## src/rtl/mem_stage_if.sv

```systemverilog
// Bundle of every signal crossing the mem_stage boundary except clock and reset.
// Groups: EX/MEM entry (in_*), data-memory port (dmem_*), MEM/WB register (out_*),
// plus the upstream stall line and the stall performance counter.
// Modports: slave = the stage itself, master = whatever drives the stage.
interface mem_stage_if;
    // EX/MEM entry
    logic        in_valid;
    logic [31:0] in_pc;
    logic [31:0] in_alu_out;
    logic [31:0] in_rs2;
    logic [2:0]  in_funct3;
    logic        in_mem_read;
    logic        in_mem_write;

    // Upstream hold
    logic        mem_stall;

    // Data-memory port
    logic [31:0] dmem_address;
    logic        dmem_read;
    logic        dmem_write;
    logic [31:0] dmem_wdata;
    logic [3:0]  dmem_byte_enable;
    logic [31:0] dmem_rdata;
    logic        dmem_resp;

    // MEM/WB register
    logic        out_valid;
    logic [31:0] out_pc;
    logic [31:0] out_alu_out;
    logic [31:0] out_mdr;
    logic [3:0]  out_rmask;
    logic        out_misalign;

    // Performance
    logic [31:0] perf_stall_cnt;

    modport slave (
        input  in_valid, in_pc, in_alu_out, in_rs2, in_funct3, in_mem_read, in_mem_write,
        input  dmem_rdata, dmem_resp,
        output mem_stall,
        output dmem_address, dmem_read, dmem_write, dmem_wdata, dmem_byte_enable,
        output out_valid, out_pc, out_alu_out, out_mdr, out_rmask, out_misalign,
        output perf_stall_cnt
    );

    modport master (
        output in_valid, in_pc, in_alu_out, in_rs2, in_funct3, in_mem_read, in_mem_write,
        output dmem_rdata, dmem_resp,
        input  mem_stall,
        input  dmem_address, dmem_read, dmem_write, dmem_wdata, dmem_byte_enable,
        input  out_valid, out_pc, out_alu_out, out_mdr, out_rmask, out_misalign,
        input  perf_stall_cnt
    );
endinterface

```

## src/rtl/mem_stage.sv

```systemverilog
// Purpose: memory-access pipeline stage; issues dmem loads/stores, builds byte
//          enables / load rmask, registers results into the MEM/WB register.
// Latency: 1 cycle for non-memory ops; memory ops complete on the edge that samples dmem_resp.
// Backpressure: mem_stall holds all upstream stages while a legal access waits for dmem_resp.
//
// Ports:
//   clk, rst      - clock, asynchronous active-high reset
//   bus (slave)   - in_*  : EX/MEM entry (valid, pc, alu_out/address, rs2, funct3, read/write)
//                   dmem_*: word-aligned request, shifted store data, byte enables, read data/resp
//                   out_* : MEM/WB register (valid, pc, alu_out, raw load word, rmask, misalign)
//                   mem_stall, perf_stall_cnt
module mem_stage #(
    parameter int XLEN = 32
) (
    input  logic        clk,
    input  logic        rst,
    mem_stage_if.slave  bus
);

    typedef enum logic {
        IDLE = 1'b0,
        BUSY = 1'b1
    } state_t;

    state_t r_state;
    state_t w_state_nxt;

    // Decode of the EX/MEM entry
    logic            w_memop;
    logic            w_is_load;
    logic            w_viol;
    logic            w_mis;
    logic            w_req;
    logic            w_done;
    logic            w_stall;
    logic [3:0]      w_mask;
    logic [XLEN-1:0] w_st_data;
    logic [XLEN-1:0] w_addr_aligned;

    // Request as driven onto the data port (before reset gating)
    logic            w_dm_read;
    logic            w_dm_write;
    logic [XLEN-1:0] w_dm_addr;
    logic [XLEN-1:0] w_dm_wdata;
    logic [3:0]      w_dm_be;

    // Request captured when entering BUSY so the port stays stable while waiting
    logic            r_req_read;
    logic            r_req_write;
    logic [XLEN-1:0] r_req_addr;
    logic [XLEN-1:0] r_req_wdata;
    logic [3:0]      r_req_be;

    // MEM/WB register
    logic            r_out_valid;
    logic [XLEN-1:0] r_out_pc;
    logic [XLEN-1:0] r_out_alu_out;
    logic [XLEN-1:0] r_out_mdr;
    logic [3:0]      r_out_rmask;
    logic            r_out_misalign;
    logic [31:0]     r_perf_stall_cnt;

    // ------------------------------------------------------------------
    // Access decode: size-dependent mask, store replication, alignment.
    // funct3[2] only selects signed/unsigned extension, which happens in
    // writeback, so byte/half variants share a row. Reserved encodings
    // fall through to word behaviour.
    // ------------------------------------------------------------------
    always_comb begin
        w_viol    = 1'b0;
        w_mask    = 4'b1111;
        w_st_data = bus.in_rs2;
        case (bus.in_funct3)
            3'b000, 3'b100: begin
                w_mask    = 4'b0001 << bus.in_alu_out[1:0];
                w_st_data = {4{bus.in_rs2[7:0]}};
            end
            3'b001, 3'b101: begin
                w_viol    = bus.in_alu_out[0];
                w_mask    = 4'b0011 << {bus.in_alu_out[1], 1'b0};
                w_st_data = {2{bus.in_rs2[15:0]}};
            end
            default: begin
                w_viol    = |bus.in_alu_out[1:0];
            end
        endcase
    end

    assign w_memop        = bus.in_valid & (bus.in_mem_read | bus.in_mem_write);
    // Read wins if both read and write are set: the entry is treated as a load.
    assign w_is_load      = bus.in_mem_read;
    assign w_mis          = w_memop & w_viol;
    // A misaligned access never reaches memory and never stalls.
    assign w_req          = w_memop & ~w_viol;
    assign w_done         = w_req & bus.dmem_resp;
    assign w_stall        = w_req & ~bus.dmem_resp;
    assign w_addr_aligned = {bus.in_alu_out[XLEN-1:2], 2'b00};

    // ------------------------------------------------------------------
    // FSM: next state and data-port drive.
    // ------------------------------------------------------------------
    always_comb begin
        w_state_nxt = r_state;
        w_dm_read   = w_req & w_is_load;
        w_dm_write  = w_req & ~w_is_load;
        w_dm_addr   = w_addr_aligned;
        w_dm_wdata  = (w_req & ~w_is_load) ? w_st_data : '0;
        w_dm_be     = (w_req & ~w_is_load) ? w_mask : 4'b0000;
        case (r_state)
            IDLE: begin
                // Zero-wait responses complete without leaving IDLE.
                if (w_req && !bus.dmem_resp) begin
                    w_state_nxt = BUSY;
                end
            end
            BUSY: begin
                w_dm_read  = r_req_read;
                w_dm_write = r_req_write;
                w_dm_addr  = r_req_addr;
                w_dm_wdata = r_req_wdata;
                w_dm_be    = r_req_be;
                if (bus.dmem_resp) begin
                    w_state_nxt = IDLE;
                end
            end
            default: begin
                w_state_nxt = IDLE;
            end
        endcase
    end

    always_ff @(posedge clk or posedge rst) begin
        if (rst) begin
            r_state <= IDLE;
        end else begin
            r_state <= w_state_nxt;
        end
    end

    always_ff @(posedge clk or posedge rst) begin
        if (rst) begin
            r_req_read  <= 1'b0;
            r_req_write <= 1'b0;
            r_req_addr  <= '0;
            r_req_wdata <= '0;
            r_req_be    <= 4'b0000;
        end else if (r_state == IDLE && w_state_nxt == BUSY) begin
            r_req_read  <= w_dm_read;
            r_req_write <= w_dm_write;
            r_req_addr  <= w_dm_addr;
            r_req_wdata <= w_dm_wdata;
            r_req_be    <= w_dm_be;
        end
    end

    // Requests are killed combinationally by reset so an abandoned access
    // cannot linger on the port.
    assign bus.dmem_read        = w_dm_read & ~rst;
    assign bus.dmem_write       = w_dm_write & ~rst;
    assign bus.dmem_address     = w_dm_addr;
    assign bus.dmem_wdata       = w_dm_wdata;
    assign bus.dmem_byte_enable = w_dm_be;
    assign bus.mem_stall        = w_stall;

    // ------------------------------------------------------------------
    // MEM/WB register. While stalled a bubble is inserted and the rest of
    // the entry holds. out_mdr only changes when a load actually completes,
    // so a stray dmem_resp with no request in flight is ignored.
    // ------------------------------------------------------------------
    always_ff @(posedge clk or posedge rst) begin
        if (rst) begin
            r_out_valid    <= 1'b0;
            r_out_pc       <= '0;
            r_out_alu_out  <= '0;
            r_out_mdr      <= '0;
            r_out_rmask    <= 4'b0000;
            r_out_misalign <= 1'b0;
        end else begin
            if (!w_stall) begin
                r_out_valid    <= bus.in_valid;
                r_out_pc       <= bus.in_pc;
                r_out_alu_out  <= bus.in_alu_out;
                r_out_rmask    <= (w_req & w_is_load) ? w_mask : 4'b0000;
                r_out_misalign <= w_mis;
            end else begin
                r_out_valid    <= 1'b0;
            end
            if (w_done && w_is_load) begin
                r_out_mdr <= bus.dmem_rdata;
            end
        end
    end

    // Free-running stall counter; wraps naturally at 2^32.
    always_ff @(posedge clk or posedge rst) begin
        if (rst) begin
            r_perf_stall_cnt <= 32'd0;
        end else if (w_stall) begin
            r_perf_stall_cnt <= r_perf_stall_cnt + 32'd1;
        end
    end

    assign bus.out_valid      = r_out_valid;
    assign bus.out_pc         = r_out_pc;
    assign bus.out_alu_out    = r_out_alu_out;
    assign bus.out_mdr        = r_out_mdr;
    assign bus.out_rmask      = r_out_rmask;
    assign bus.out_misalign   = r_out_misalign;
    assign bus.perf_stall_cnt = r_perf_stall_cnt;

endmodule
```

## src/flat_wrapper.sv

```systemverilog
// flat-port wrapper written by rule: the top's interface ports become plain ports
module mem_stage_flat 
#(
    parameter int XLEN = 32
)
  (clk, rst, bus_in_valid, bus_in_pc, bus_in_alu_out, bus_in_rs2, bus_in_funct3, bus_in_mem_read, bus_in_mem_write, bus_dmem_rdata, bus_dmem_resp, bus_mem_stall, bus_dmem_address, bus_dmem_read, bus_dmem_write, bus_dmem_wdata, bus_dmem_byte_enable, bus_out_valid, bus_out_pc, bus_out_alu_out, bus_out_mdr, bus_out_rmask, bus_out_misalign, bus_perf_stall_cnt);
  mem_stage_if bus_i ();
  input  logic clk;
  input  logic rst;
  input wire logic [$bits(bus_i.in_valid)-1:0] bus_in_valid;
  input wire logic [$bits(bus_i.in_pc)-1:0] bus_in_pc;
  input wire logic [$bits(bus_i.in_alu_out)-1:0] bus_in_alu_out;
  input wire logic [$bits(bus_i.in_rs2)-1:0] bus_in_rs2;
  input wire logic [$bits(bus_i.in_funct3)-1:0] bus_in_funct3;
  input wire logic [$bits(bus_i.in_mem_read)-1:0] bus_in_mem_read;
  input wire logic [$bits(bus_i.in_mem_write)-1:0] bus_in_mem_write;
  input wire logic [$bits(bus_i.dmem_rdata)-1:0] bus_dmem_rdata;
  input wire logic [$bits(bus_i.dmem_resp)-1:0] bus_dmem_resp;
  output wire logic [$bits(bus_i.mem_stall)-1:0] bus_mem_stall;
  output wire logic [$bits(bus_i.dmem_address)-1:0] bus_dmem_address;
  output wire logic [$bits(bus_i.dmem_read)-1:0] bus_dmem_read;
  output wire logic [$bits(bus_i.dmem_write)-1:0] bus_dmem_write;
  output wire logic [$bits(bus_i.dmem_wdata)-1:0] bus_dmem_wdata;
  output wire logic [$bits(bus_i.dmem_byte_enable)-1:0] bus_dmem_byte_enable;
  output wire logic [$bits(bus_i.out_valid)-1:0] bus_out_valid;
  output wire logic [$bits(bus_i.out_pc)-1:0] bus_out_pc;
  output wire logic [$bits(bus_i.out_alu_out)-1:0] bus_out_alu_out;
  output wire logic [$bits(bus_i.out_mdr)-1:0] bus_out_mdr;
  output wire logic [$bits(bus_i.out_rmask)-1:0] bus_out_rmask;
  output wire logic [$bits(bus_i.out_misalign)-1:0] bus_out_misalign;
  output wire logic [$bits(bus_i.perf_stall_cnt)-1:0] bus_perf_stall_cnt;
  assign bus_i.in_valid = bus_in_valid;
  assign bus_i.in_pc = bus_in_pc;
  assign bus_i.in_alu_out = bus_in_alu_out;
  assign bus_i.in_rs2 = bus_in_rs2;
  assign bus_i.in_funct3 = bus_in_funct3;
  assign bus_i.in_mem_read = bus_in_mem_read;
  assign bus_i.in_mem_write = bus_in_mem_write;
  assign bus_i.dmem_rdata = bus_dmem_rdata;
  assign bus_i.dmem_resp = bus_dmem_resp;
  assign bus_mem_stall = bus_i.mem_stall;
  assign bus_dmem_address = bus_i.dmem_address;
  assign bus_dmem_read = bus_i.dmem_read;
  assign bus_dmem_write = bus_i.dmem_write;
  assign bus_dmem_wdata = bus_i.dmem_wdata;
  assign bus_dmem_byte_enable = bus_i.dmem_byte_enable;
  assign bus_out_valid = bus_i.out_valid;
  assign bus_out_pc = bus_i.out_pc;
  assign bus_out_alu_out = bus_i.out_alu_out;
  assign bus_out_mdr = bus_i.out_mdr;
  assign bus_out_rmask = bus_i.out_rmask;
  assign bus_out_misalign = bus_i.out_misalign;
  assign bus_perf_stall_cnt = bus_i.perf_stall_cnt;
  mem_stage #(.XLEN(XLEN)) u_core (.clk(clk), .rst(rst), .bus(bus_i));
endmodule
```

## config.mk

```make
export PLATFORM = asap7
export DESIGN_NAME = mem_stage_flat
export DESIGN_NICKNAME = d
export VERILOG_FILES = /design/src/rtl/mem_stage_if.sv /design/src/rtl/mem_stage.sv /design/src/flat_wrapper.sv
export SDC_FILE = /design/constraint.sdc
export NUM_CORES = 1
export LEC_CHECK = 0
export BUFFER_PORTS_ARGS = -buffer_cell BUFx2_ASAP7_75t_R
export CORE_MARGIN = 1.2
export CORE_UTILIZATION = 53
export CORNER = TC
export CTS_CLUSTER_DIAMETER = 40
export DETAILED_ROUTE_END_ITERATION = 8
export PLACE_DENSITY = 0.92
export SLEW_MARGIN = 10
export SYNTH_ARGS = -nofsm -noshare
export SYNTH_HDL_FRONTEND = slang
export SYNTH_SLANG_ARGS = --single-unit
```

## constraint.sdc

```tcl
# times in ps, capacitances in fF
create_clock -name clk -period 940 [get_ports clk]
set_clock_uncertainty 5 [all_clocks]
set_input_delay 94 -clock clk [delete_from_list [all_inputs] [get_ports clk]]
set_output_delay 94 -clock clk [all_outputs]
set_load 5 [all_outputs]
```

## asap7_excerpts/config.mk

```make
# Some lines of asap7/config.mk
# A value set with ?= is a default, which the design's own settings replace.
export DONT_USE_CELLS          = *x1p*_ASAP7* *xp*_ASAP7*
export DONT_USE_CELLS          += SDF* ICG*
export MIN_ROUTING_LAYER       ?= M2
export MIN_CLK_ROUTING_LAYER   ?= M4
export MAX_ROUTING_LAYER       ?= M7
```

## asap7_excerpts/tech.lef

```lef
# Some lines of asap7/lef/asap7_tech_1x_201209.lef
LAYER M2
  TYPE ROUTING ;
  DIRECTION HORIZONTAL ;
  WIDTH 0.018 ;
  PITCH 0.045 0.036 ;
END M2
LAYER M3
  TYPE ROUTING ;
  DIRECTION VERTICAL ;
  PITCH 0.036 ;
  WIDTH 0.018 ;
END M3
LAYER M4
  TYPE ROUTING ;
  DIRECTION HORIZONTAL ;
  PITCH 0.048 ;
  WIDTH 0.024 ;
END M4
LAYER M5
  TYPE ROUTING ;
  DIRECTION VERTICAL ;
  PITCH 0.048 ;
  WIDTH 0.024 ;
END M5
LAYER M6
  TYPE ROUTING ;
  DIRECTION HORIZONTAL ;
  PITCH 0.064 ;
  WIDTH 0.032 ;
END M6
LAYER M7
  TYPE ROUTING ;
  DIRECTION VERTICAL ;
  PITCH 0.064 ;
  WIDTH 0.032 ;
  TYPE ROUTING ;
  DIRECTION VERTICAL ;
END M7
# Some lines of asap7/lef/asap7sc7p5t_28_R_1x_220121a.lef
SITE asap7sc7p5t
  CLASS CORE ;
  SIZE 0.054 BY 0.270 ;
END asap7sc7p5t
```

## asap7_excerpts/setRC.tcl

```tcl
# Some lines of asap7/setRC.tcl
# Resistance in kohm and capacitance in fF, per um of wire. Final timing uses extracted values instead.
set_layer_rc -layer M2 -resistance 4.62311E-02 -capacitance 1.84542E-01
set_layer_rc -layer M3 -resistance 3.63251E-02 -capacitance 1.53955E-01
set_layer_rc -layer M4 -resistance 2.03083E-02 -capacitance 1.89434E-01
set_layer_rc -layer M5 -resistance 1.93005E-02 -capacitance 1.71593E-01
set_layer_rc -layer M6 -resistance 1.18619E-02 -capacitance 1.76146E-01
set_layer_rc -layer M7 -resistance 1.25311E-02 -capacitance 1.47030E-01
set_wire_rc -signal -resistance 3.23151E-02 -capacitance 1.73323E-01
set_wire_rc -clock -resistance 5.13971E-02 -capacitance 1.44549E-01
```

## asap7_excerpts/cells.lib

```liberty
/* An excerpt, not the whole library; the values are those that the flow read. Cells: for some kinds
   of gate, the type with the most instances after synthesis (run 1). It also covers part of the
   worst setup path after layout (run 1). Delay tables are given for some arcs of that path, cut to
   the rows and columns near its slews and loads. Where several tables fit an arc's edges, the
   slowest sets its delay; tables that set no delay on this path are left out. Units and nominal
   conditions, the same in each file, are given once. Everything else is left out. */
/* asap7/lib/NLDM/asap7sc7p5t_AO_RVT_TT_nldm_211120.lib.gz */
library (asap7sc7p5t_AO_RVT_TT_nldm_211120) {
  delay_model : table_lookup;
  capacitive_load_unit (1,ff);
  leakage_power_unit : "1pW";
  time_unit : "1ps";
  voltage_unit : "1V";
  nom_temperature : 25;
  nom_voltage : 0.7;
  operating_conditions (PVT_0P7V_25C) {
    process : 1;
    temperature : 25;
    voltage : 0.7;
  }
  cell (AO21x1_ASAP7_75t_R) {
    area : 0.08748;
    leakage_power () {
      value : 121.333;
    }
    pin (Y) {
      direction : output;
      function : "(A1 * A2) + (B)";
    }
    pin (A1) {
      direction : input;
      capacitance : 0.556025;
      rise_capacitance : 0.556025;
      fall_capacitance : 0.547479;
    }
    pin (A2) {
      direction : input;
      capacitance : 0.57002;
      rise_capacitance : 0.57002;
      fall_capacitance : 0.56961;
    }
    pin (B) {
      direction : input;
      capacitance : 0.570737;
      rise_capacitance : 0.56451;
      fall_capacitance : 0.570737;
    }
  }
}
/* asap7/lib/NLDM/asap7sc7p5t_INVBUF_RVT_TT_nldm_220122.lib.gz */
library (asap7sc7p5t_INVBUF_RVT_TT_nldm_211120) {
  lu_table_template (delay_template_7x7_x1) {
    variable_1 : input_net_transition;
    variable_2 : total_output_net_capacitance;
  }
  cell (BUFx2_ASAP7_75t_R) {
    area : 0.0729;
    pin (Y) {
      direction : output;
      function : "A";
      timing () {
        related_pin : "A";
        timing_sense : positive_unate;
        timing_type : combinational;
        cell_fall (delay_template_7x7_x1) {
          index_1 ("20, 40");
          index_2 ("1.44, 2.88, 5.76");
          values ( \
            "23.8343, 26.8191, 32.0155", \
            "30.2713, 33.4216, 38.7057" \
          );
        }
      }
    }
    pin (A) {
      direction : input;
      capacitance : 0.534279;
      rise_capacitance : 0.534279;
      fall_capacitance : 0.53423;
    }
  }
  cell (BUFx6f_ASAP7_75t_R) {
    area : 0.1458;
    pin (Y) {
      direction : output;
      function : "A";
      timing () {
        related_pin : "A";
        timing_sense : positive_unate;
        timing_type : combinational;
        cell_fall (delay_template_7x7_x1) {
          index_1 ("20, 40");
          index_2 ("46.08, 92.16");
          values ( \
            "46.7578, 72.028", \
            "53.0502, 78.4474" \
          );
        }
      }
    }
    pin (A) {
      direction : input;
      capacitance : 1.20287;
      rise_capacitance : 1.20169;
      fall_capacitance : 1.20287;
    }
  }
  cell (INVx1_ASAP7_75t_R) {
    area : 0.04374;
    leakage_power () {
      value : 51.1588;
    }
    pin (Y) {
      direction : output;
      function : "!A";
    }
    pin (A) {
      direction : input;
      capacitance : 0.619928;
      rise_capacitance : 0.619928;
      fall_capacitance : 0.619647;
    }
  }
}
/* asap7/lib/NLDM/asap7sc7p5t_OA_RVT_TT_nldm_211120.lib.gz */
library (asap7sc7p5t_OA_RVT_TT_nldm_211120) {
  lu_table_template (delay_template_7x7_x1) {
    variable_1 : input_net_transition;
    variable_2 : total_output_net_capacitance;
  }
  cell (OAI21x1_ASAP7_75t_R) {
    area : 0.11664;
    pin (Y) {
      direction : output;
      function : "(!A1 * !A2) + (!B)";
      timing () {
        related_pin : "B";
        timing_sense : negative_unate;
        timing_type : combinational;
        when : "(!A1 * A2)";
        cell_fall (delay_template_7x7_x1) {
          index_1 ("40, 80");
          index_2 ("0.72, 1.44");
          values ( \
            "15.9785, 19.4435", \
            "20.6534, 25.3402" \
          );
        }
      }
    }
    pin (A1) {
      direction : input;
      capacitance : 1.1124;
      rise_capacitance : 1.1124;
      fall_capacitance : 1.09705;
    }
    pin (A2) {
      direction : input;
      capacitance : 0.952497;
      rise_capacitance : 0.952497;
      fall_capacitance : 0.952422;
    }
    pin (B) {
      direction : input;
      capacitance : 1.25069;
      rise_capacitance : 1.24855;
      fall_capacitance : 1.25069;
    }
  }
}
/* asap7/lib/NLDM/asap7sc7p5t_SEQ_RVT_TT_nldm_220123.lib */
library (asap7sc7p5t_SEQ_RVT_TT_nldm_220123) {
  lu_table_template (delay_template_7x7) {
    variable_1 : input_net_transition;
    variable_2 : total_output_net_capacitance;
  }
  cell (DFFASRHQNx1_ASAP7_75t_R) {
    area : 0.37908;
    leakage_power () {
      value : 288.555;
    }
    pin (QN) {
      direction : output;
      function : "IQN";
      timing () {
        related_pin : "CLK";
        timing_sense : non_unate;
        timing_type : rising_edge;
        cell_fall (delay_template_7x7) {
          index_1 ("5, 10, 20, 40");
          index_2 ("0.72, 1.44");
          values ( \
            "52.3163, 58.133", \
            "54.0278, 59.8579", \
            "57.3852, 63.2169", \
            "63.0432, 68.8819" \
          );
        }
      }
    }
    pin (CLK) {
      direction : input;
      capacitance : 0.462899;
      rise_capacitance : 0.462899;
      fall_capacitance : 0.461096;
    }
    pin (D) {
      direction : input;
      capacitance : 0.561679;
      rise_capacitance : 0.561679;
      fall_capacitance : 0.558755;
    }
    pin (RESETN) {
      direction : input;
      capacitance : 0.73979;
      rise_capacitance : 0.73979;
      fall_capacitance : 0.737324;
    }
    pin (SETN) {
      direction : input;
      capacitance : 1.07945;
      rise_capacitance : 1.07724;
      fall_capacitance : 1.07945;
    }
    ff (IQN,IQNN) {
      clear : "!SETN";
      clocked_on : "CLK";
      next_state : "!D";
      preset : "!RESETN";
    }
  }
}
/* asap7/lib/NLDM/asap7sc7p5t_SIMPLE_RVT_TT_nldm_211120.lib.gz */
library (asap7sc7p5t_SIMPLE_RVT_TT_nldm_211120) {
  lu_table_template (delay_template_7x7_x1) {
    variable_1 : input_net_transition;
    variable_2 : total_output_net_capacitance;
  }
  cell (NAND2x1_ASAP7_75t_R) {
    area : 0.08748;
    pin (Y) {
      direction : output;
      function : "(!A) + (!B)";
      timing () {
        related_pin : "A";
        timing_sense : negative_unate;
        timing_type : combinational;
        cell_rise (delay_template_7x7_x1) {
          index_1 ("80, 160");
          index_2 ("0.72, 1.44, 2.88, 5.76");
          values ( \
            "29.1912, 34.8475, 43.9521, 58.3469", \
            "40.4332, 48.1528, 60.5689, 80.4883" \
          );
        }
      }
    }
    pin (A) {
      direction : input;
      capacitance : 0.990183;
      rise_capacitance : 0.990183;
      fall_capacitance : 0.953971;
    }
    pin (B) {
      direction : input;
      capacitance : 0.990331;
      rise_capacitance : 0.988843;
      fall_capacitance : 0.990331;
    }
  }
  cell (NOR2x1_ASAP7_75t_R) {
    area : 0.08748;
    pin (Y) {
      direction : output;
      function : "(!A * !B)";
      timing () {
        related_pin : "B";
        timing_sense : negative_unate;
        timing_type : combinational;
        cell_fall (delay_template_7x7_x1) {
          index_1 ("20, 40, 80");
          index_2 ("0.72, 1.44");
          values ( \
            "11.6821, 14.8341", \
            "15.2783, 19.5744", \
            "20.1884, 25.9605" \
          );
        }
      }
    }
    pin (A) {
      direction : input;
      capacitance : 1.00136;
      rise_capacitance : 0.963743;
      fall_capacitance : 1.00136;
    }
    pin (B) {
      direction : input;
      capacitance : 1.01718;
      rise_capacitance : 1.01718;
      fall_capacitance : 1.01471;
    }
  }
}
```

-- The excerpt's cells in the synthesized netlist (run 1)
- instances and area (cell ; count ; area (sq um)):
    DFFASRHQNx1 ; 205 ; 77.711
    AO21x1 ; 179 ; 15.659
    INVx1 ; 161 ; 7.042
    NOR2x1 ; 70 ; 6.124
    BUFx2 ; 55 ; 4.010
    NAND2x1 ; 51 ; 4.461
    OAI21x1 ; 21 ; 2.449
    BUFx6f ; 1 ; 0.146
    types not in the excerpt (21) ; 298 ; 31.318
    all cells ; 1041 ; 148.920

-- Slew, load and delay along the final worst setup path (run 1)
Loads are pin plus wire capacitance. Wire resistance can move a delay away from a plain table lookup.
- path kind: flip-flop to output port
- launch clock arrival: 96.0 ps
- arcs (cell ; arc ; transitions ; input wire delay (ps) ; input slew (ps) ; load (fF) ; cell delay (ps)):
    DFFASRHQNx1 ; CLK to QN ; rise to fall ; 0.0 ; 16.0 ; 1.22 ; 60.1
    BUFx6f ; A to Y ; fall to fall ; 0.0 ; 25.4 ; 88.21 ; 37.4
    NAND2x1 ; A to Y ; fall to rise ; 12.4 ; 132.8 ; 1.71 ; 45.7
    NOR2x1 ; B to Y ; rise to fall ; 0.1 ; 47.4 ; 0.72 ; 16.2
    BUFx3 ; A to Y ; fall to fall ; 0.1 ; 18.0 ; 41.39 ; 53.6
    NAND2x1 ; A to Y ; fall to rise ; 20.3 ; 126.8 ; 2.41 ; 50.0
    OAI21x1 ; B to Y ; rise to fall ; 0.2 ; 53.4 ; 1.03 ; 19.2
    BUFx2 ; A to Y ; fall to fall ; 0.1 ; 34.9 ; 5.30 ; 35.8
- arrival: 447.9 ps
- data required time: 841.0 ps
- slack: 393.1 ps

==> results of run 1 <==
critical path, delay by kind of cell (launching register included):
kind / cells / cell delay (ps)
buffers and inverters: 3 / 127
AND/OR/NAND/NOR: 3 / 112
AO/OA/AOI/OAI: 1 / 19
flip-flops: 1 / 60
registers in the layout, indices dropped and copies added, names as in the netlist:
| name | flops |
|---|---|
| u_core.r_req_addr | 32 |
| u_core.bus.out_pc | 32 |
| u_core.bus.perf_stall_cnt | 32 |
| u_core.r_req_read | 1 |
| u_core.bus.out_valid | 1 |
| u_core.bus.out_alu_out | 32 |
| u_core.bus.out_mdr | 32 |
| u_core.r_req_wdata | 32 |
| u_core.bus.out_rmask | 4 |
| u_core.bus.out_misalign | 1 |
| u_core.r_state | 1 |
| u_core.r_req_write | 1 |
| u_core.r_req_be | 4 |
cell families after synthesis:
logic type	after synthesis	share of synthesized area
and+or+nand+nor	303	0.181
AOI/OAI and AO/OA	282	0.187
buffers and inverters	220	0.0770
DFF	205	0.522
xor gates and xnor gates	30	0.0327
other	1	0.000294
through the flow:
step                area [um^2]  utilization  std cells
global route                191        0.694       1704
finish                      191        0.694       1704
detailed placement          183        0.664       1655
CTS                         190        0.690       1700
floorplan                   158            -       1245
global placement            183        0.664       1655
final timing paths:
kind	start	end	slack (ps)	cells past startpoint
worst max-delay path	u_core.r_state$_DFF_PP0_	bus_dmem_wdata[23]	393	7
worst min-delay path	bus_dmem_resp	u_core.r_state$_DFF_PP0_	9	2
worst max register to register	u_core.r_state$_DFF_PP0_	u_core.r_req_be[2]$_DFFE_PP0P_	499	5
worst min register to register	u_core.bus.out_rmask[1]$_DFFE_PP0N_	u_core.bus.out_rmask[1]$_DFFE_PP0N_	52	1
max in group asynchronous	rst	u_core.r_req_addr[12]$_DFFE_PP0P_	687	5
min in group asynchronous	rst	u_core.bus.perf_stall_cnt[10]$_DFFE_PP0P_	24	2
cell usage after synthesis, types with 3 or more instances:
cell type / n
DFFASRHQNx1: 205
AO21x1: 179
INVx1: 161
AND2x2: 117
NOR2x1: 70
BUFx2: 55
NAND2x1: 51
OA21x2: 34
XNOR2x2: 26
OAI21x1: 21
AOI21x1: 19
OR3x1: 18
AND3x1: 17
AO22x1: 17
OR4x1: 14
OAI22x1: 8
OR2x2: 7
OR5x1: 6
XNOR2x1: 4
BUFx3: 3
power groups by stage:
stage	combinational (W)	sequential (W)	clock, W
after detailed placement	0.000219	0.000291	0
final	0.000221	0.000287	0.000226
after global placement	0.000216	0.000290	0
after floorplan	0.000163	0.000290	0
after CTS	0.000220	0.000287	0.000229
after global routing	0.000230	0.000289	0.000237
cell type report:
| class | count | area [um^2] | area share |
|---|---|---|---|
| Clock inverter | 2 | 0.175 | 0.000918 |
| Tie cell | 205 | 8.97 | 0.0470 |
| Sequential cell | 205 | 77.7 | 0.408 |
| Tap cell | 122 | 3.56 | 0.0187 |
| Clock buffer | 43 | 6.72 | 0.0353 |
| Multi-Input combinational cell | 615 | 59.7 | 0.313 |
| Timing Repair Buffer | 351 | 26.7 | 0.140 |
| Inverter | 161 | 7.10 | 0.0372 |
metal layers:
layer  routed length [um]  GRT usage  part of all wire  vias to the layer above
M1                      -          -                 -                     4151
M6                      0          0                 0                        0
M4                    566     0.0495              0.16                      237
M7                      0          0                 0                        -
M2                   1130      0.253              0.31                     6085
M3                   1650      0.222              0.46                      978
M5                    233     0.0413             0.065                        0
==> metrics.md, run 1 <==
| Metric | Value |
|---|---|
| Status | completed |
| Most frequent cells in the layout | BUFx2, DFFASRHQNx1, TIEHIx1, AO21x1, INVx1 |
| Area share of the largest cell type after synthesis | 0.522 |
| Max_cap viols | 0 |
| Period utilisation layout | 0.582 |
| PortBufs | 340 |
| Switch Pwr | between 0.0002 and 0.00025 W |
| Avg Inst Size Synth | between 0.1 and 0.15 um^2 |
| Slew HR | 0.271 |
| Post-CTS Resized | 0 |
| CTS Hold Bufs | 0 |
| PnR Total Power | approximately 0.00073 W |
| Antenna fix cells | 0 |
| Clock Tree Buf Depth | 3 |
| Worst slew pin tran | 233 ps |
| Total track usage | 0.114 |
| Filler Cell Count | 1328 |
| Die Ht | 19.2 um |
| Num Clock Sinks | 205 |
| Post-synthesis sequential area ratio | 0.522 |
| Yosys top cell by area | DFFASRHQNx1 |
| Total internal power | 0.000485 W |
| Area Growth Syn to Fin | 28.0% |
| Routed WL per cell | 2.10 um |
| Worst Path Required | ~840 ps |
| Final setup margin | 393 ps |
| Worst Path Arrival | 448 ps |
| WHS | a little over 9 ps |
| Clock latency on the worst-skew pair | between 90 and 100 ps |
| Peak VDD IR | 0.00270 V |
| Number of CTS-inserted buffers | 25 |
| H-tree Lvls | 1 |
| FF+latch count, synth | 205 |
| Core area | between 200 and 300 um^2 |
| Post-Syn Area | 149 um^2 |
| Most used cell, CP | NAND2x1 |
| First-pass GRT wire length | 5.49 mm |
| Startpoint Class | flop |
| Fmax | ~1.8 GHz |
| Largest net degree at the start of global routing | 139 |
| DRC viols | 0 |
| Leak | 136 nW |
| Post-Place Worst Slack | 380 ps |
| RSZ-0062 raised after global routing | no |
| Post-Syn Instances | 1041 |
| Final hold vios | 0 |
| CP endpoint kind | primary output |
| Slowest-stage cell, CP | DFFASRHQNx1 |
| Detailed Route WL | 3.57 mm |
| Area contributors post-synth | DFFASRHQNx1, AO21x1, AND2x2, INVx1, NOR2x1 |
| Synth warn | 1 |
| Worst-path clk slew | between 15 and 20 ps |
| Critical Setup Path Class | flop to primary output |
| Setup TNS Final | 0 ps |
| Commonest non-fill, non-tap cell in the layout | BUFx2 |
| Combinational power share | 0.301 |
| Worst path max stage delay | 60 ps |
| Initial Util | 0.542 |
| Gr ovfl total | 0 |
| Avg Vias per Cell | 6.72 |
| DIE WIDTH | 19.2 um |
| Vias | around 11000 |
| Sw Share | 0.339 |
| PD cells | 3850 mW/mm^2 |
| Register share of total power | 0.391 |
| Gpl congestion | 0.568 |
| Drt pass-1 iters | 4 |
| Post-synthesis async set-or-reset flop share | 1.00 |
| Crit path cell chain | BUFx6f -> NAND2x1 -> NOR2x1 -> BUFx3 -> NAND2x1 -> OAI21x1 -> BUFx2 |
| Power share of the clock group | 0.308 |
| Die area | 367 um^2 |
| CTS tree | built |
| Final-report setup violation count | 0 |
| FP Rows | slightly above 60 |
| Top FF cell, synth | DFFASRHQNx1 |
| Final nets | 1701 |
| Fraction of layout cells with a size suffix above 1 | 0.371 |
| Detailed placement HPWL | 2.62 mm |
| # IOs | about 340 |
| DRT iter0 DRCs | roughly 260 |
| Hold crit path type | input port to flop |
| Crit path max fanout | 88 |
| Post-CTS Setup Bufs | 0 |
| CTS root buffer | BUFx4 |
| Min Tclk post-route | ~550 ps |
| Max-slew violation total from the final report | 0 |
| Routed Antenna Nets | 0 |
| Yosys cell types | 29 |
| Vias in the first global route | roughly 11000 |
Note: power is estimated with default switching activity, not from simulation.
==> run 2: changes to the inputs <==
==> constraint.sdc (replaced) <==
# times in ps, capacitances in fF
create_clock -name clk -period 570 [get_ports clk]
set_clock_uncertainty 5 [all_clocks]
set_input_delay 57 -clock clk [delete_from_list [all_inputs] [get_ports clk]]
set_output_delay 57 -clock clk [all_outputs]
set_load 5 [all_outputs]
==> metrics.md, run 2 (synthesis results as in run 1) <==
| Metric | Value |
|---|---|
| Core area | 275 um^2 |
| Critical Setup Path Class | input port to primary output |
| Min-Delay Path Depth | 4 |
| PortBufs | 340 |
| Wl on M2 | ~1.2 mm |
| FP Rows | 61 |
| Vias in the first global route | 11972 |
| Final hold vios | 0 |
| Max_cap viols | 0 |
| Avg Vias per Cell | around 6.6 |
| Leak | 146 nW |
| Hold crit path type | input port to flop |
| DRC viols | 0 |
| Fmax | 2.20 GHz |
| Initial Util | 0.542 |
| H-tree Lvls | 1 |
| Antenna fix cells | 0 |
| Gpl congestion | 0.588 |
| Worst Path Required | 508 ps |
| R2R depth | 5 |
| Commonest non-fill, non-tap cell in the layout | BUFx2 |
| Worst Path Arrival | around 400 ps |
| DIE WIDTH | 19.2 um |
| Gr ovfl total | 0 |
| Number of CTS-inserted buffers | 25 |
| M4 routed WL | 606 um |
| First-pass GRT wire length | 6.27 mm |
| Routed WL per cell | 2.16 um |
| CP endpoint kind | primary output |
| Period utilisation layout | 0.796 |
| Die Ht | 19.2 um |
| Slew HR | -0.283 |
| RSZ-0062 raised after global routing | no |
| Drt pass-1 iters | 4 |
| Routed Antenna Nets | 0 |
| Clock Tree Buf Depth | 3 |
| Failing checks | max-slew violations |
| Filler Cell Count | 1150 |
| Worst-path clk slew | approximately 15 ps |
| CTS tree | built |
| Vias | 12635 |
| PD cells | 5790 mW/mm^2 |
| Detailed Route WL | 4.11 mm |
| Startpoint Class | input port |
| Detailed placement HPWL | approximately 2.6 mm |
| DRT iter0 DRCs | 273 |
| Die area | 367 um^2 |
| Fraction of layout cells with a size suffix above 1 | 0.442 |
| Max-slew violation total from the final report | 83 |
| Most frequent cells in the layout | BUFx2, DFFASRHQNx1, TIEHIx1, AO21x1, INVx1 |
| Setup TNS Final | 0 ps |
| Clock latency on the worst-skew pair | 95 ps |
| PnR Total Power | ~0.0012 W |
| Total track usage | 0.131 |
| M3 wire len | 2.02 mm |
| Crit path max fanout | 52 |
| Peak VDD IR | between 0.004 and 0.005 V |
| Post-CTS Resized | 0 |
| Worst slew pin tran | 411 ps |
| Status | complete, but fails checks |
| Final nets | 1907 |
| Largest net degree at the start of global routing | between 100 and 150 |
| Min Tclk post-route | 454 ps |
| Num Clock Sinks | 205 |
| Final-report setup violation count | 0 |
| Area Growth Syn to Fin | 36.6% |
| # IOs | ~340 |
| CTS root buffer | BUFx4 |
==> run 2: changes by cell type in the layout (fill, tap and decap cells not counted) <==
cell	before	now
BUFx8	33	23
BUFx6f	5	4
BUFx24	2	0
INVx4	1	0
INVx3	1	0
BUFx2	346	561
==> run 2: metal layers <==
layer  track usage  part of all wire  up-vias
M1               -                 -     4558
M2           0.273              0.30     6654
M3           0.274              0.49     1185
M4          0.0523              0.15      238
M5          0.0465             0.062        0
M6               0                 0        0
M7               0                 0        -
==> run 2: worst max-delay path: stages <==
cell and delay (ps):
BUFx2 46, OR2x2 51, AO21x1 38, NOR2x1 18, BUFx3 57, NAND2x1 50, OAI21x1 20, BUFx2 35
==> run 2: final cells by class <==
cell class / instances / area [um^2] / share of cell area
clock buffer: 39 / 5.28 / 0.0259
inverter: 161 / 7.12 / 0.0350
multi-input combinational: 615 / 59.7 / 0.294
sequential: 205 / 77.7 / 0.382
tap: 122 / 3.56 / 0.0175
tie: 205 / 8.97 / 0.0441
timing repair buffer: 557 / 41.1 / 0.202
==> run 2: what timing repair did <==
action	in CTS	in global routing
hold buffers	205	3
setup buffers	0	0
setup endpoints to repair	0	0
endpoints found under the hold margin	199	6
==> run 2: final timing paths <==
| path | from | endpoint | slack (ps) |
|---|---|---|---|
| hold reg to reg | u_core.bus.out_rmask[3]$_DFFE_PP0N_ | u_core.bus.out_rmask[3]$_DFFE_PP0N_ | 53 |
| setup / recovery | bus_in_funct3[1] | bus_dmem_wdata[16] | 116 |
| min in group asynchronous | rst | u_core.bus.perf_stall_cnt[8]$_DFFE_PP0P_ | 17 |
| hold / removal | bus_dmem_resp | u_core.r_req_read$_DFFE_PP0P_ | 8 |
| setup reg to reg | u_core.r_state$_DFF_PP0_ | u_core.r_req_wdata[14]$_DFFE_PP0P_ | 185 |
| max in group asynchronous | rst | u_core.bus.out_pc[5]$_DFFE_PP0N_ | 329 |
==> run 2: metrics by stage <==
step	setup WS, ps	instance area, um^2	hold slack, ps	utilization	std cells
final	116	203	8.23	0.740	1904
after global routing	107	203	5.02	0.740	1904
after CTS	108	203	1.19	0.739	1901
after detailed placement	125	183	53.1	0.666	1657
after global placement	130	183	52.4	0.666	1657
after floorplan	57.7	158	46.6	-	1245
==> run 2: power by group <==
| part | total, W | switching (W) | internal, W |
|---|---|---|---|
| clock | 0.000310 | 0.000143 | 0.000167 |
| combinational | 0.000392 | 0.000224 | 0.000168 |
| sequential | 0.000475 | 0.0000487 | 0.000427 |
==> run 3: changes to the inputs <==
--- a/config.mk
+++ b/config.mk
@@ -5,13 +5,14 @@
 export SDC_FILE = /design/constraint.sdc
 export NUM_CORES = 1
 export LEC_CHECK = 0
+export ABC_AREA = 1
 export BUFFER_PORTS_ARGS = -buffer_cell BUFx2_ASAP7_75t_R
 export CORE_MARGIN = 1.2
-export CORE_UTILIZATION = 53
+export CORE_UTILIZATION = 49
 export CORNER = TC
 export CTS_CLUSTER_DIAMETER = 40
 export DETAILED_ROUTE_END_ITERATION = 8
-export PLACE_DENSITY = 0.92
+export PLACE_DENSITY = 0.89
 export SLEW_MARGIN = 10
 export SYNTH_ARGS = -nofsm -noshare
 export SYNTH_HDL_FRONTEND = slang
==> constraint.sdc (replaced) <==
# times in ps, capacitances in fF
create_clock -name clk -period 400 [get_ports clk]
set_clock_uncertainty 5 [all_clocks]
set_input_delay 40 -clock clk [delete_from_list [all_inputs] [get_ports clk]]
set_output_delay 40 -clock clk [all_outputs]
set_load 5 [all_outputs]
==> metrics.md, run 3 <==
| Metric | Value |
|---|---|
| Setup TNS Final | 0 ps |
| PnR Total Power | roughly 0.0019 W |
| DRC viols | 0 |
| Clock Tree Buf Depth | 3 |
| Max-slew violation total from the final report | 0 |
| Count leader, synth | NOR2x1 |
| Number of CTS-inserted buffers | 25 |
| CP endpoint kind | primary output |
| Vias in the first global route | between 10000 and 15000 |
| Core area | 313 um^2 |
| Routed WL per cell | 2.11 um |
| Post-CTS Setup Bufs | 0 |
| Status | completed |
| FP Rows | 65 |
| Crit path max fanout | 15 |
| Top FF cell, synth | DFFASRHQNx1 |
| Final instance area | 223 um^2 |
| Vias | 13847 |
| Reg-to-Reg End | u_core.r_req_addr[18]$_DFFE_PP0P_ |
| Synth warn | 1 |
| Worst-path clk slew | 16 ps |
| Final hold vios | 0 |
| Avg Inst Size Synth | 0.138 um^2 |
| Worst Path Arrival | 343 ps |
| PD cells | approximately 8400 mW/mm^2 |
| Yosys top cell by area | DFFASRHQNx1 |
| Antenna fix cells | 0 |
| Cell area after placement | 192 um^2 |
| Critical Setup Path Class | input port to primary output |
| DIE WIDTH | approximately 20 um |
| H-tree Lvls | 1 |
| Commonest cells post-synth | NOR2x1, AO21x1, DFFASRHQNx1, INVx1, NAND2x1 |
| Commonest non-fill, non-tap cell in the layout | BUFx2 |
| # IOs | between 300 and 400 |
| Most frequent cells in the layout | BUFx2, NOR2x1, AO21x1, DFFASRHQNx1, TIEHIx1 |
| Routed Antenna Nets | 0 |
| Post-synthesis sequential area ratio | 0.495 |
| Slew HR | 0.450 |
| Gpl congestion | 0.598 |
| Hold crit path type | input port to flop |
| Reg2reg setup slack | just over 70 ps |
| RSZ-0062 raised after global routing | no |
| Area contributors post-synth | DFFASRHQNx1, NOR2x1, AO21x1, INVx1, NAND2x1 |
| Num Clock Sinks | 205 |
| CTS tree | built |
| Fraction of layout cells with a size suffix above 1 | 0.405 |
| Drt pass-1 iters | 4 |
| Post-Syn Area | 157 um^2 |
| Total track usage | 0.131 |
| FF+latch count, synth | 205 |
| DRT iter0 DRCs | between 300 and 400 |
| Post-Route Utilization | 0.714 |
| PortBufs | 340 |
| Period utilisation layout | 0.970 |
| Post-Syn Instances | 1140 |
| Detailed placement HPWL | 2.86 mm |
| Worst R2R Start | u_core.r_state$_DFF_PP0_ |
| Worst slew pin tran | 176 ps |
| Post-synthesis async set-or-reset flop share | 1.00 |
| Worst Path Required | 355 ps |
| Final nets | approximately 2100 |
| Area Growth Syn to Fin | 42.2% |
| Detailed Route WL | 4.55 mm |
| Gr ovfl total | 0 |
| Avg Vias per Cell | 6.43 |
| Final-report setup violation count | 0 |
| Crit path capture | bus_dmem_wdata[21] |
| Startpoint Class | input port |
| CP Launch Point | bus_in_funct3[1] |
| Yosys cell types | 32 |
| Peak VDD IR | 0.00235 V |
| Initial Util | 0.502 |
| Die Ht | 20.3 um |
| Die area | 412 um^2 |
| Clock latency on the worst-skew pair | roughly 95 ps |
| Max_cap viols | 0 |
| Area share of the largest cell type after synthesis | 0.495 |
| Largest net degree at the start of global routing | 206 |
| Min Tclk post-route | 388 ps |
| R2R depth | 6 |
| Leak | about 160 nW |
| First-pass GRT wire length | 7.02 mm |
| Fmax | 2.58 GHz |
| CTS root buffer | BUFx4 |
| WHS | 3.33 ps |
[run 3: changes by cell type after synthesis, sizes merged, moves of 8 or more]
cell   change
AO22      -11
OR4        -8
OR3       -13
XOR2      +27
INV       +29
NOR2     +184
XNOR2     -30
AND2      -89
AND3      -12
OA21      -25
NAND2     +11
AO21      +37
[run 3: what timing repair did]
item | CTS | global route
hold buffers | 335 | 2
hold endpoints to repair | 161 | 47
setup endpoints to repair | 0 | 18
gates resized for setup | 0 | 3
[run 3: critical path, cell delays in order]
cell and delay, ps:
BUFx2 37, INVx3 18, NAND2x2 28, AOI21x1 26
NAND2x2 29, NOR2x2 34, INVx5 33, NOR2x1 23
AO21x1 27, BUFx2 29
[run 3: final cells by class]
type | count | area, um^2
fillers | 1299 | 89.4
flip-flops and latches | 205 | 77.7
multi-input cells | 687 | 65.8
repair buffers | 695 | 52.3
tie cells | 205 | 8.97
inverters | 190 | 8.54
clock buffers | 42 | 6.24
well taps | 130 | 3.79
[run 3: how the worst min path moves through the flow]
stage | start | endpoint | slack, ps | cells past startpoint
2_1_floorplan | bus_in_rs2[7] | u_core.r_req_wdata[7]$_DFFE_PP0P_ | 42 | 2
3_3_place_gp | u_core.bus.perf_stall_cnt[30]$_DFFE_PP0P_ | u_core.bus.perf_stall_cnt[30]$_DFFE_PP0P_ | 51 | 1
3_5_place_dp | u_core.bus.perf_stall_cnt[30]$_DFFE_PP0P_ | u_core.bus.perf_stall_cnt[30]$_DFFE_PP0P_ | 52 | 1
4_1_cts | rst | u_core.r_req_wdata[1]$_DFFE_PP0P_ | 0.3 | 3
5_1_grt | bus_dmem_resp | u_core.r_state$_DFF_PP0_ | 0.3 | 4
6_report | bus_in_alu_out[11] | u_core.r_req_addr[11]$_DFFE_PP0P_ | 3 | 4
[run 3: cells by family (layout without fill, tap and decap cells)]
logic type,count (synthesis),in the layout,synth area share
flops,205,205,0.495
xor+xnor,27,27,0.0276
compound gates,289,289,0.177
other cells,1,205,0.000278
buf+inv,247,927,0.0863
simple gates,371,371,0.214
[run 3: stage by stage]
| step | setup slack (ps) | std cells |
|---|---|---|
| 2_1_floorplan | 46.3 | 1344 |
| 5_1_grt | 1.25 | 2154 |
| 3_5_place_dp | 22.6 | 1773 |
| 6_report | 12.1 | 2154 |
| 3_3_place_gp | 26.9 | 1773 |
| 4_1_cts | 15.3 | 2150 |
[run 3: where the power goes]
part / switching (W) / internal [W]
Combinational: 0.000379 / 0.000290
Clock: 0.000213 / 0.000289
Sequential: 0.0000875 / 0.000610
Total: 0.000680 / 0.00119
[run 3: routing by layer]
layer | wire, um | vias to the layer above | global-route usage
M1 | - | 5071 | -
M2 | 1320 | 7258 | 0.268
M3 | 2340 | 1275 | 0.287
M4 | 660 | 241 | 0.0450
M5 | 236 | 2 | 0.0383
M6 | 0 | 0 | 0
M7 | 0 | - | 0
